$ cat src/rtl/pipe_pkg.sv
// Shared encodings for the elastic pipeline stage: FSM states, default widths, bubble control.
// Control-bit indices describe the core's packing of the ctrl vector.
package pipe_pkg;

    typedef enum logic [1:0] {
        ST_EMPTY = 2'd0,
        ST_ONE   = 2'd1,
        ST_TWO   = 2'd2
    } state_e;

    localparam int DATA_W_DEF = 128;
    localparam int CTRL_W_DEF = 10;
    localparam int CNT_W_DEF  = 16;

    localparam logic [CTRL_W_DEF-1:0] CTRL_BUBBLE = '0;

    localparam int CB_ALUOP0   = 0;
    localparam int CB_ALUOP1   = 1;
    localparam int CB_ALUSRC   = 2;
    localparam int CB_MEMREAD  = 3;
    localparam int CB_MEMWRITE = 4;
    localparam int CB_REGWRITE = 5;
    localparam int CB_MEMTOREG = 6;
    localparam int CB_BRANCH   = 7;
    localparam int CB_JUMP     = 8;
    localparam int CB_REGDST   = 9;

endpackage

$ cat src/rtl/pipe_slot.sv
// One buffer entry: valid flag plus payload register; load wins over clear.
// Latency 1 cycle; clear drops only the valid flag so the payload keeps its last value.
module pipe_slot #(
    parameter int W = 8
) (
    input  logic         clk,
    input  logic         rst_n,
    input  logic         ld_i,
    input  logic         clr_i,
    input  logic [W-1:0] d_i,
    output logic         vld_o,
    output logic [W-1:0] q_o
);

    logic         vld_q;
    logic [W-1:0] dat_q;

    always_ff @(posedge clk or negedge rst_n) begin
        if (!rst_n) begin
            vld_q <= 1'b0;
            dat_q <= '0;
        end else if (ld_i) begin
            vld_q <= 1'b1;
            dat_q <= d_i;
        end else if (clr_i) begin
            vld_q <= 1'b0;
        end
    end

    assign vld_o = vld_q;
    assign q_o   = dat_q;

endmodule

$ cat src/rtl/pipe_stage_elastic.sv
// Elastic main+skid pipeline register, 1-cycle latency, full throughput; in_ready low only when both slots full.
// Flush squashes held and offered beats. Optional perf counters under PIPE_STAGE_PERF_EN.
module pipe_stage_elastic
    import pipe_pkg::*;
#(
    parameter int DATA_W = DATA_W_DEF,
    parameter int CTRL_W = CTRL_W_DEF
`ifdef PIPE_STAGE_PERF_EN
    ,
    parameter int CNT_W  = CNT_W_DEF
`endif
) (
    input  logic              clk,
    input  logic              rst_n,
    input  logic              flush,
    input  logic              in_valid,
    output logic              in_ready,
    input  logic [DATA_W-1:0] in_data,
    input  logic [CTRL_W-1:0] in_ctrl,
    output logic              out_valid,
    input  logic              out_ready,
    output logic [DATA_W-1:0] out_data,
    output logic [CTRL_W-1:0] out_ctrl
`ifdef PIPE_STAGE_PERF_EN
    ,
    output logic [CNT_W-1:0]  stall_cnt,
    output logic [CNT_W-1:0]  flush_cnt
`endif
);

    localparam int PW = DATA_W + CTRL_W;

    state_e          state_q, state_d;
    logic            accept, drain;
    logic            main_ld, main_sel_skid, skid_ld;
    logic            main_vld, skid_vld;
    logic [PW-1:0]   in_pay, main_d, main_q, skid_q;

    assign in_ready = (state_q != ST_TWO);
    assign accept   = in_valid & in_ready;
    assign drain    = main_vld & out_ready;
    assign in_pay   = {in_data, in_ctrl};
    assign main_d   = main_sel_skid ? skid_q : in_pay;

    always_ff @(posedge clk or negedge rst_n) begin
        if (!rst_n) state_q <= ST_EMPTY;
        else        state_q <= state_d;
    end

    always_comb begin
        state_d       = state_q;
        main_ld       = 1'b0;
        main_sel_skid = 1'b0;
        skid_ld       = 1'b0;
        if (flush) begin
            state_d = ST_EMPTY;
        end else begin
            case (state_q)
                ST_EMPTY: if (accept) begin
                    state_d = ST_ONE;
                    main_ld = 1'b1;
                end
                ST_ONE: begin
                    if (accept && drain) begin
                        main_ld = 1'b1;
                    end else if (accept) begin
                        state_d = ST_TWO;
                        skid_ld = 1'b1;
                    end else if (drain) begin
                        state_d = ST_EMPTY;
                    end
                end
                ST_TWO: if (drain && skid_vld) begin
                    state_d       = ST_ONE;
                    main_ld       = 1'b1;
                    main_sel_skid = 1'b1;
                end
                default: state_d = ST_EMPTY;
            endcase
        end
    end

    pipe_slot #(.W(PW)) u_main (
        .clk   (clk),
        .rst_n (rst_n),
        .ld_i  (main_ld),
        .clr_i (flush | drain),
        .d_i   (main_d),
        .vld_o (main_vld),
        .q_o   (main_q)
    );

    pipe_slot #(.W(PW)) u_skid (
        .clk   (clk),
        .rst_n (rst_n),
        .ld_i  (skid_ld),
        .clr_i (flush | main_sel_skid),
        .d_i   (in_pay),
        .vld_o (skid_vld),
        .q_o   (skid_q)
    );

    // Bubbles carry zero control so nothing downstream acts on stale bits.
    assign out_valid = main_vld;
    assign out_data  = main_q[PW-1:CTRL_W];
    assign out_ctrl  = main_vld ? main_q[CTRL_W-1:0] : CTRL_W'(CTRL_BUBBLE);

`ifdef PIPE_STAGE_PERF_EN
    logic [CNT_W-1:0] stall_cnt_q, flush_cnt_q;

    always_ff @(posedge clk or negedge rst_n) begin
        if (!rst_n) begin
            stall_cnt_q <= '0;
            flush_cnt_q <= '0;
        end else begin
            if (main_vld && !out_ready && stall_cnt_q != '1)
                stall_cnt_q <= stall_cnt_q + 1'b1;
            if (flush && (main_vld || accept) && flush_cnt_q != '1)
                flush_cnt_q <= flush_cnt_q + 1'b1;
        end
    end

    assign stall_cnt = stall_cnt_q;
    assign flush_cnt = flush_cnt_q;
`endif

endmodule

$ cat config.mk
export PLATFORM = asap7
export DESIGN_NAME = pipe_stage_elastic
export DESIGN_NICKNAME = d
export VERILOG_FILES = /design/src/rtl/pipe_pkg.sv /design/src/rtl/pipe_slot.sv /design/src/rtl/pipe_stage_elastic.sv
export SDC_FILE = /design/constraint.sdc
export NUM_CORES = 1
export LEC_CHECK = 0
export ABC_AREA = 1
export BUFFER_PORTS_ARGS = -buffer_cell BUFx4_ASAP7_75t_R
export CELL_PAD_IN_SITES_DETAIL_PLACEMENT = 0
export CELL_PAD_IN_SITES_GLOBAL_PLACEMENT = 1
export CORE_MARGIN = 1
export CORE_UTILIZATION = 49
export CORNER = WC
export DETAILED_ROUTE_END_ITERATION = 8
export PLACE_DENSITY_LB_ADDON = 0.1
export SYNTH_ARGS = -nofsm -noshare
export SYNTH_HDL_FRONTEND = slang
export SYNTH_SLANG_ARGS = --single-unit
$ cat constraint.sdc
# times in ps, capacitances in fF
create_clock -name clk -period 1270 [get_ports clk]
set_input_delay 0 -clock clk [delete_from_list [all_inputs] [get_ports clk]]
set_output_delay 0 -clock clk [all_outputs]
set_load 0.5 [all_outputs]
==> impl_metrics.ini, run 1 <==
[outcome]
status = complete, no violations

[critical_path]
reg2reg_depth = 8
r2r-start = u_main.vld_o
critPathRequiredTime_ps = 1355
startpoint = u_main.vld_o
critical_path.endpoint_type = flip-flop
cp.arrival_ps = 904
path_class = reg2reg
cp_max_fo = 45
start_kind = flip-flop

[logic_synthesis]
synth_compound_area_frac = 0.127
synth-adder-area-share = 0
yosysUniqueCellTypes = 19
synth_top_area_frac = 0.467
yosys.area_share.simple = 0.269
syn_avg_cell_area_um2 = 0.136
yosysWarningCount = 1
synthTopCellsByArea = DFFASRHQNx1 (47%), AND3x1 (11%), NAND3x1 (9.8%), BUFx2 (7.2%), AOI21x1 (7.1%)
synth_ff_type = DFFASRHQNx1
synth_comb_area_leader = simple AND/OR/NAND/NOR gates
yosysSeqAreaShare = 0.467
synth_xor_area_frac = 0
synth_largest_area_cell = DFFASRHQNx1
postSynthCellCount = 1677
synth-seq-cells = 280
netlist_top_cells_count = INVx1 (282), DFFASRHQNx1 (280), AND3x1 (276)
mappedNetlistArea_um2 = 227
yosysMostFrequentCell = INVx1
async_flop_share = 1.00

[drt]
drtIter0Drc = 378
vias_per_cell = 6.61
route.m4.wl_um = 622
m3WireLength_um = 2830
vias = 18291
drt-total-wl_um = 5690
antenna_left = 0
wl_m2_um = 2040
route.detailed.drc = 0
drtPass1Iterations = 4
routedWlPerCell_um = 2.06

[clock_network]
hold_buffers = 440
clk_pin_slew_ps = 22
cts_buffer_depth = 3
cts_sinks = 280
cts_tree = done
clock_latency_ps = 125
ctsHtreeMaxLevel = 1
numCtsBuffers = 18
postCtsSetupBuffers = 0
root_buffer = BUFx8

[floorplan]
die_w_um = 23.5
start_util = 0.496
io_pins = 283
die_y_um = 23.5
die-area_um2 = 554
coreArea_um2 = 458
num_rows = 79

[sta]
drv_slew = 0
setup_viol = 0
setup_slack_ps = 452
min_period_ps = 818
rsz0062_at_grt = false
setup_tns_ps = 0
worstMarginPinSlew_ps = 256
hold_viol_final = 0
relSlewSlack = 0.199
finalCritPeriodShare = 0.644
fmaxAchievable_ghz = 1.22
skew_ps = 11.9

[placement]
hpwl_um = 3270
portBuffers = 282
place.gp.congestion = 0.546
placedInstanceArea_um2 = 257
dp_worst_setup_slack_ps = 470

[finish]
final_area_um2 = 305
finalNetCount = 2742
diodes = 0
layout-drive-gt1-share = 0.349
area_growth_syn_to_layout_pct = 34.4

[min_path]
min_path_type = in2reg
min_from = out_ready
min_path_cells = 7

[flow_run]
max_cap_violations = 0

[grt]
track_usage = 0.121
grt_pass1_wl_um = 8840
grt_start_max_net_pins = 90
grt.overflow.total = 0
grt_pass1_vias = 16723

[pwr]
leakagePower_nw = 3060
pwr_density_cell_nw_per_um2 = 2260
ir_drop_uv = 1580
## metrics by stage
stage | power, mW | hold WS (ps) | utilization | std cells
final | 0.691 | 0.992 | 0.666 | 2766
after global routing | 0.715 | 1.65 | 0.666 | 2766
after CTS | 0.687 | -65.4 | 0.646 | 2638
after detailed placement | 0.509 | 20.8 | 0.560 | 2169
after global placement | 0.507 | 21.2 | 0.560 | 2169
after floorplan | 0.456 | -28.2 | - | 1956
## area by class of cell
| cell class | count | area (um2) |
|---|---|---|
| inverter | 284 | 12.6 |
| clock inverter | 1 | 0.321 |
| sequential | 280 | 106 |
| tie | 280 | 12.2 |
| timing repair buffer | 872 | 72.7 |
| tap | 158 | 4.61 |
| multi-input combinational | 863 | 90.0 |
| clock buffer | 28 | 6.91 |
| fill | 2382 | 153 |
## kinds of logic (layout without fill, tap and decap cells)
| kind of cell | count (synthesis) | in the layout |
|---|---|---|
| simple gates | 580 | 580 |
| buf+inv | 533 | 1185 |
| compound gates | 283 | 283 |
| flops | 280 | 280 |
| other cells | 1 | 280 |
## per-layer routing
| layer | global-route usage | share of wire |
|---|---|---|
| M6 | 0 | 0 |
| M4 | 0.0239 | 0.11 |
| M5 | 0.0250 | 0.034 |
| M7 | 0 | 0 |
| M2 | 0.293 | 0.36 |
| M3 | 0.251 | 0.50 |
## registers in the layout (all words and copies together) (netlist names)
name / count
u_skid.q_o: 138
u_main.q_o: 138
u_main.vld_o: 1
state_q: 2
u_skid.vld_o: 1
## power breakdown
part           switching (mW)  total [mW]  internal [mW]
logic                   0.124       0.249          0.122
registers              0.0184       0.281          0.262
clock network          0.0727       0.161         0.0885
total                   0.215       0.691          0.473
## placed cells by master, fill, tap and decap left out, types with 8 or more instances in the layout
master and instances:
BUFx2 574, INVx1 281, BUFx4 281, DFFASRHQNx1 280, TIEHIx1 280, AND3x1 276, NAND2x1 143, AO21x1 141
NAND3x1 139, AOI21x1 138, NOR2x1 17, BUFx16f 16, BUFx5 10, BUFx3 8
## final timing paths
check | end | slack, ps
max in group asynchronous | u_main.q_o[133] | 1035
max reg2reg | u_main.q_o[71] | 452
min reg2reg | u_main.q_o[92] | 92
min in group asynchronous | u_skid.q_o[99] | 15
min | state_q[0] | 1
max | u_main.q_o[71] | 452
## critical path: stages (launching register included)
cell and delay, ps:
DFFASRHQNx1 166, INVx3 39, NAND2x2 40, NOR2x1 38
NAND3x2 82, BUFx3 145, BUFx5 158, NAND3x1 34
NAND2x1 30
Note: power is estimated with default switching activity, not from simulation.
==> run 2, diff against run 1 <==
--- a/config.mk
+++ b/config.mk
@@ -10,7 +10,7 @@
 export CELL_PAD_IN_SITES_DETAIL_PLACEMENT = 0
 export CELL_PAD_IN_SITES_GLOBAL_PLACEMENT = 1
 export CORE_MARGIN = 1
-export CORE_UTILIZATION = 49
+export CORE_UTILIZATION = 41
 export CORNER = WC
 export DETAILED_ROUTE_END_ITERATION = 8
 export PLACE_DENSITY_LB_ADDON = 0.1
==> constraint.sdc (replaced) <==
# times in ps, capacitances in fF
create_clock -name clk -period 690 [get_ports clk]
set_input_delay 0 -clock clk [delete_from_list [all_inputs] [get_ports clk]]
set_output_delay 0 -clock clk [all_outputs]
set_load 0.5 [all_outputs]
==> impl_metrics.ini, run 2 (synthesis results as in run 1) <==
[outcome]
status = complete, no violations

[floorplan]
die_w_um = 25.5
num_rows = 86
die_y_um = 25.5
coreArea_um2 = 545
io_pins = 283
start_util = 0.417
die-area_um2 = 653

[pwr]
leakagePower_nw = 3100
ir_drop_uv = 1490
pwr_density_cell_nw_per_um2 = 4170

[critical_path]
critical_path.endpoint_type = flip-flop
start_kind = flip-flop
critPathRequiredTime_ps = 780
cp.arrival_ps = 623
path_class = reg2reg
cp_max_fo = 59

[drt]
drtIter0Drc = 413
antenna_left = 0
vias = 18329
drt-total-wl_um = 5930
drtPass1Iterations = 4
routedWlPerCell_um = 2.13
vias_per_cell = 6.57
route.detailed.drc = 0

[clock_network]
cts_buffer_depth = 3
numCtsBuffers = 18
clock_latency_ps = 125
clk_pin_slew_ps = 23
ctsHtreeMaxLevel = 1
cts_sinks = 280
cts_tree = done
root_buffer = BUFx8

[min_path]
min_path_type = in2async

[finish]
final_cell_mix = BUFx2 (571), INVx1 (281), BUFx4 (281), DFFASRHQNx1 (280), TIEHIx1 (280)
nFillCells = 2924
diodes = 0
area_growth_syn_to_layout_pct = 35.3
layout-drive-gt1-share = 0.351
layout_commonest_cell = BUFx2
finalNetCount = 2750

[grt]
grt.overflow.total = 0
grt_pass1_wl_um = 9040
track_usage = 0.108
grt_pass1_vias = 16821
grt_start_max_net_pins = 93

[sta]
setup_tns_ps = 0
drv_slew = 0
min_period_ps = 532
relSlewSlack = 0.119
fmaxAchievable_ghz = 1.88
rsz0062_at_grt = false
setup_viol = 0
finalCritPeriodShare = 0.771
hold_viol_final = 0
whs_ps = 4.55
skew_ps = 11.0
worstMarginPinSlew_ps = 282

[placement]
portBuffers = 282
place.gp.congestion = 0.542
hpwl_um = 3420

[flow_run]
max_cap_violations = 0
run 2: path summary, 6_finish.rpt:
path / to / slack, ps / from / cells past startpoint
setup / recovery: u_main.q_o[106] / 158 / state_q[0] / 7
hold reg to reg: u_main.q_o[52] / 92 / u_skid.q_o[52] / 3
setup reg to reg: u_main.q_o[106] / 158 / state_q[0] / 7
min in group clk: u_skid.q_o[18] / 13 / in_data[8] / 6
hold / removal: u_main.q_o[112] / 5 / rst_n / 5
max in group asynchronous: u_skid.q_o[134] / 593 / rst_n / 6
run 2: what timing repair did:
action,CTS,global route
hold buffers,445,123
setup buffers,0,0
endpoints found under the hold margin,346,82
run 2: worst max-delay path: stages, from the launching register on:
cell and delay (ps):
DFFASRHQNx1 114, INVx1 38, NOR2x1 50, NAND3x2 38, INVx6 76, BUFx6f 86
AOI21x1 27, NAND2x1 19
run 2: cell type report:
cell class	instances	area, um2	area share
Tap cell	172	5.02	0.0163
Clock buffer	26	7.00	0.0228
Multi-Input combinational cell	863	90.0	0.293
Timing Repair Buffer	880	73.7	0.240
Sequential cell	280	106	0.345
Inverter	284	12.6	0.0409
Tie cell	280	12.2	0.0398
Clock inverter	6	0.758	0.00247
run 2: metal layers:
| metal | wire, um | vias to the layer above | GRT usage |
|---|---|---|---|
| M3 | 3000 | 1089 | 0.229 |
| M5 | 160 | 0 | 0.0192 |
| M4 | 536 | 187 | 0.0229 |
| M2 | 2240 | 10268 | 0.254 |
| M7 | 0 | - | 0 |
| M1 | - | 6785 | - |
| M6 | 0 | 0 | 0 |
run 2: through the flow:
stage | instances | total power, mW | utilization | instance area [um2] | setup WS, ps
global placement | 2191 | 0.934 | 0.473 | 258 | 178
floorplan | 1956 | 0.838 | - | 240 | 265
CTS | 2668 | 1.28 | 0.547 | 298 | 165
detailed placement | 2191 | 0.936 | 0.473 | 258 | 174
global route | 2791 | 1.33 | 0.564 | 307 | 145
finish | 2791 | 1.28 | 0.564 | 307 | 158
run 2: report_power, final:
group          switching, mW  total, mW  internal (mW)
registers             0.0330      0.515          0.482
clock network          0.141      0.310          0.170
logic                  0.228      0.456          0.226
==> run 3, diff against run 2 <==
--- a/config.mk
+++ b/config.mk
@@ -10,7 +10,7 @@
 export CELL_PAD_IN_SITES_DETAIL_PLACEMENT = 0
 export CELL_PAD_IN_SITES_GLOBAL_PLACEMENT = 1
 export CORE_MARGIN = 1
-export CORE_UTILIZATION = 41
+export CORE_UTILIZATION = 46
 export CORNER = WC
 export DETAILED_ROUTE_END_ITERATION = 8
 export PLACE_DENSITY_LB_ADDON = 0.1
==> constraint.sdc (replaced) <==
# times in ps, capacitances in fF
create_clock -name clk -period 510 [get_ports clk]
set_input_delay 0 -clock clk [delete_from_list [all_inputs] [get_ports clk]]
set_output_delay 0 -clock clk [all_outputs]
set_load 0.5 [all_outputs]
==> impl_metrics.ini, run 3 (synthesis results as in run 1) <==
[clock_network]
root_buffer = BUFx8
cts_tree = done
ctsHtreeMaxLevel = 1
cts_buffer_depth = 3
clock_latency_ps = 127
cts_sinks = 280
clk_pin_slew_ps = 23
numCtsBuffers = 18

[finish]
nFillCells = 2592
final_cell_mix = BUFx2 (556), BUFx4 (282), INVx1 (281), DFFASRHQNx1 (280), TIEHIx1 (280)
multi_input_area_um2 = 90.0
regArea_um2 = 106
layout_commonest_cell = BUFx2
diodes = 0
final_area_um2 = 308
layout-drive-gt1-share = 0.350
area_growth_syn_to_layout_pct = 35.4
finalNetCount = 2747

[placement]
portBuffers = 282
hpwl_um = 3470
placedInstanceArea_um2 = 260
place.gp.congestion = 0.541

[outcome]
violations = hold timing, setup timing
status = finished, violations left

[critical_path]
cp_max_fo = 52
cp.arrival_ps = 604
r2r-end = u_skid.q_o[4]
r2r-start = u_main.vld_o
critical_path.endpoint_type = flip-flop
path_class = reg2reg
reg2reg_depth = 8
critPathRequiredTime_ps = 598
path_cells = INVx3 > NAND2x2 > AND2x2 > BUFx6f > BUFx12f > AND3x1 > BUFx2 > AO21x1
rrSetupSlack_ps = -6
cp_slowest_cell = DFFASRHQNx1
slowest_delay_ps = 97
start_kind = flip-flop

[pwr]
ir_drop_uv = 3120
pwr_density_cell_nw_per_um2 = 5590
finalPower_mw = 1.72
leakagePower_nw = 3130

[sta]
drv_slew = 0
fmaxAchievable_ghz = 1.94
finalCritPeriodShare = 1.01
whs_ps = -1.30
min_period_ps = 516
relSlewSlack = 0.155
worstMarginPinSlew_ps = 270
hold_viol_final = 1
rsz0062_at_grt = false
setup_slack_ps = -6.45
setup_viol = 2
skew_ps = 13.5

[grt]
grt.overflow.total = 0
grt_pass1_vias = 16787
grt_pass1_wl_um = 8750
grt_start_max_net_pins = 107
track_usage = 0.114

[drt]
vias_per_cell = 6.54
routedWlPerCell_um = 2.05
drtIter0Drc = 388
antenna_left = 0
vias = 18173
drt-total-wl_um = 5680
drtPass1Iterations = 4
route.detailed.drc = 0

[min_path]
min_path_type = in2reg
min_path_cells = 7
worstHoldEndpoint = state_q[0]
min_from = out_ready

[floorplan]
die-area_um2 = 587
die_w_um = 24.2
io_pins = 283
coreArea_um2 = 491
start_util = 0.463
die_y_um = 24.2
num_rows = 82

[flow_run]
max_cap_violations = 0
==> run 3: critical path, delay by kind of cell, from the launching register on <==
kind                   cells  cell delay [ps]
flip-flops                 1               97
AND/OR/NAND/NOR            3              140
buffers and inverters      4              166
AO/OA/AOI/OAI              1               21
==> run 3: how the worst max path moves through the flow <==
stage / from / endpoint / slack (ps) / cells after the start
floorplan: state_q[0] / u_main.q_o[127] / 85 / 7
global placement: u_main.vld_o / u_skid.q_o[117] / 35 / 7
detailed placement: u_main.vld_o / u_skid.q_o[134] / 32 / 7
CTS: u_main.vld_o / u_skid.q_o[137] / 11 / 8
global route: u_main.vld_o / u_main.q_o[117] / 4 / 8
finish: u_main.vld_o / u_skid.q_o[4] / -6 / 8
==> run 3: cell type report <==
class	instances	share of cell area
clock buffer	27	0.0225
tap	164	0.0155
clock inverter	4	0.00109
timing repair buffer	877	0.243
tie	280	0.0398
inverter	284	0.0408
multi-input combinational	863	0.293
sequential	280	0.345
==> run 3: through the flow <==
step           setup TNS, ps  hold slack (ps)  setup slack [ps]   util  instances
2_1_floorplan              0            -28.2              85.3      -       1956
3_5_place_dp               0             18.8              31.5  0.529       2198
3_3_place_gp               0             20.5              35.2  0.529       2198
5_1_grt                    0             3.52              3.94  0.626       2779
4_1_cts                    0            -65.9              11.0  0.611       2678
6_report               -12.0            -1.30             -6.45  0.626       2779
==> run 3: repair_timing <==
item,4_1_cts,5_1_grt
hold endpoints to repair,411,80
setup buffers,0,0
setup endpoints to repair,0,30
hold buffers,449,101
==> run 3: power by group <==
part	switching [mW]	internal, mW	leakage [nW]
Sequential	0.0446	0.652	636
Combinational	0.308	0.307	2340
Clock	0.183	0.223	152
==> run 3: routing by layer <==
layer  vias up  track usage  wire [um]  part of all wire
M7           -            0          0                 0
M6           0            0          0                 0
M5           0       0.0230        179             0.031
M4         187       0.0237        579              0.10
M3        1133        0.239       2840              0.50
M2       10075        0.268       2090              0.37
M1        6778            -          -                 -
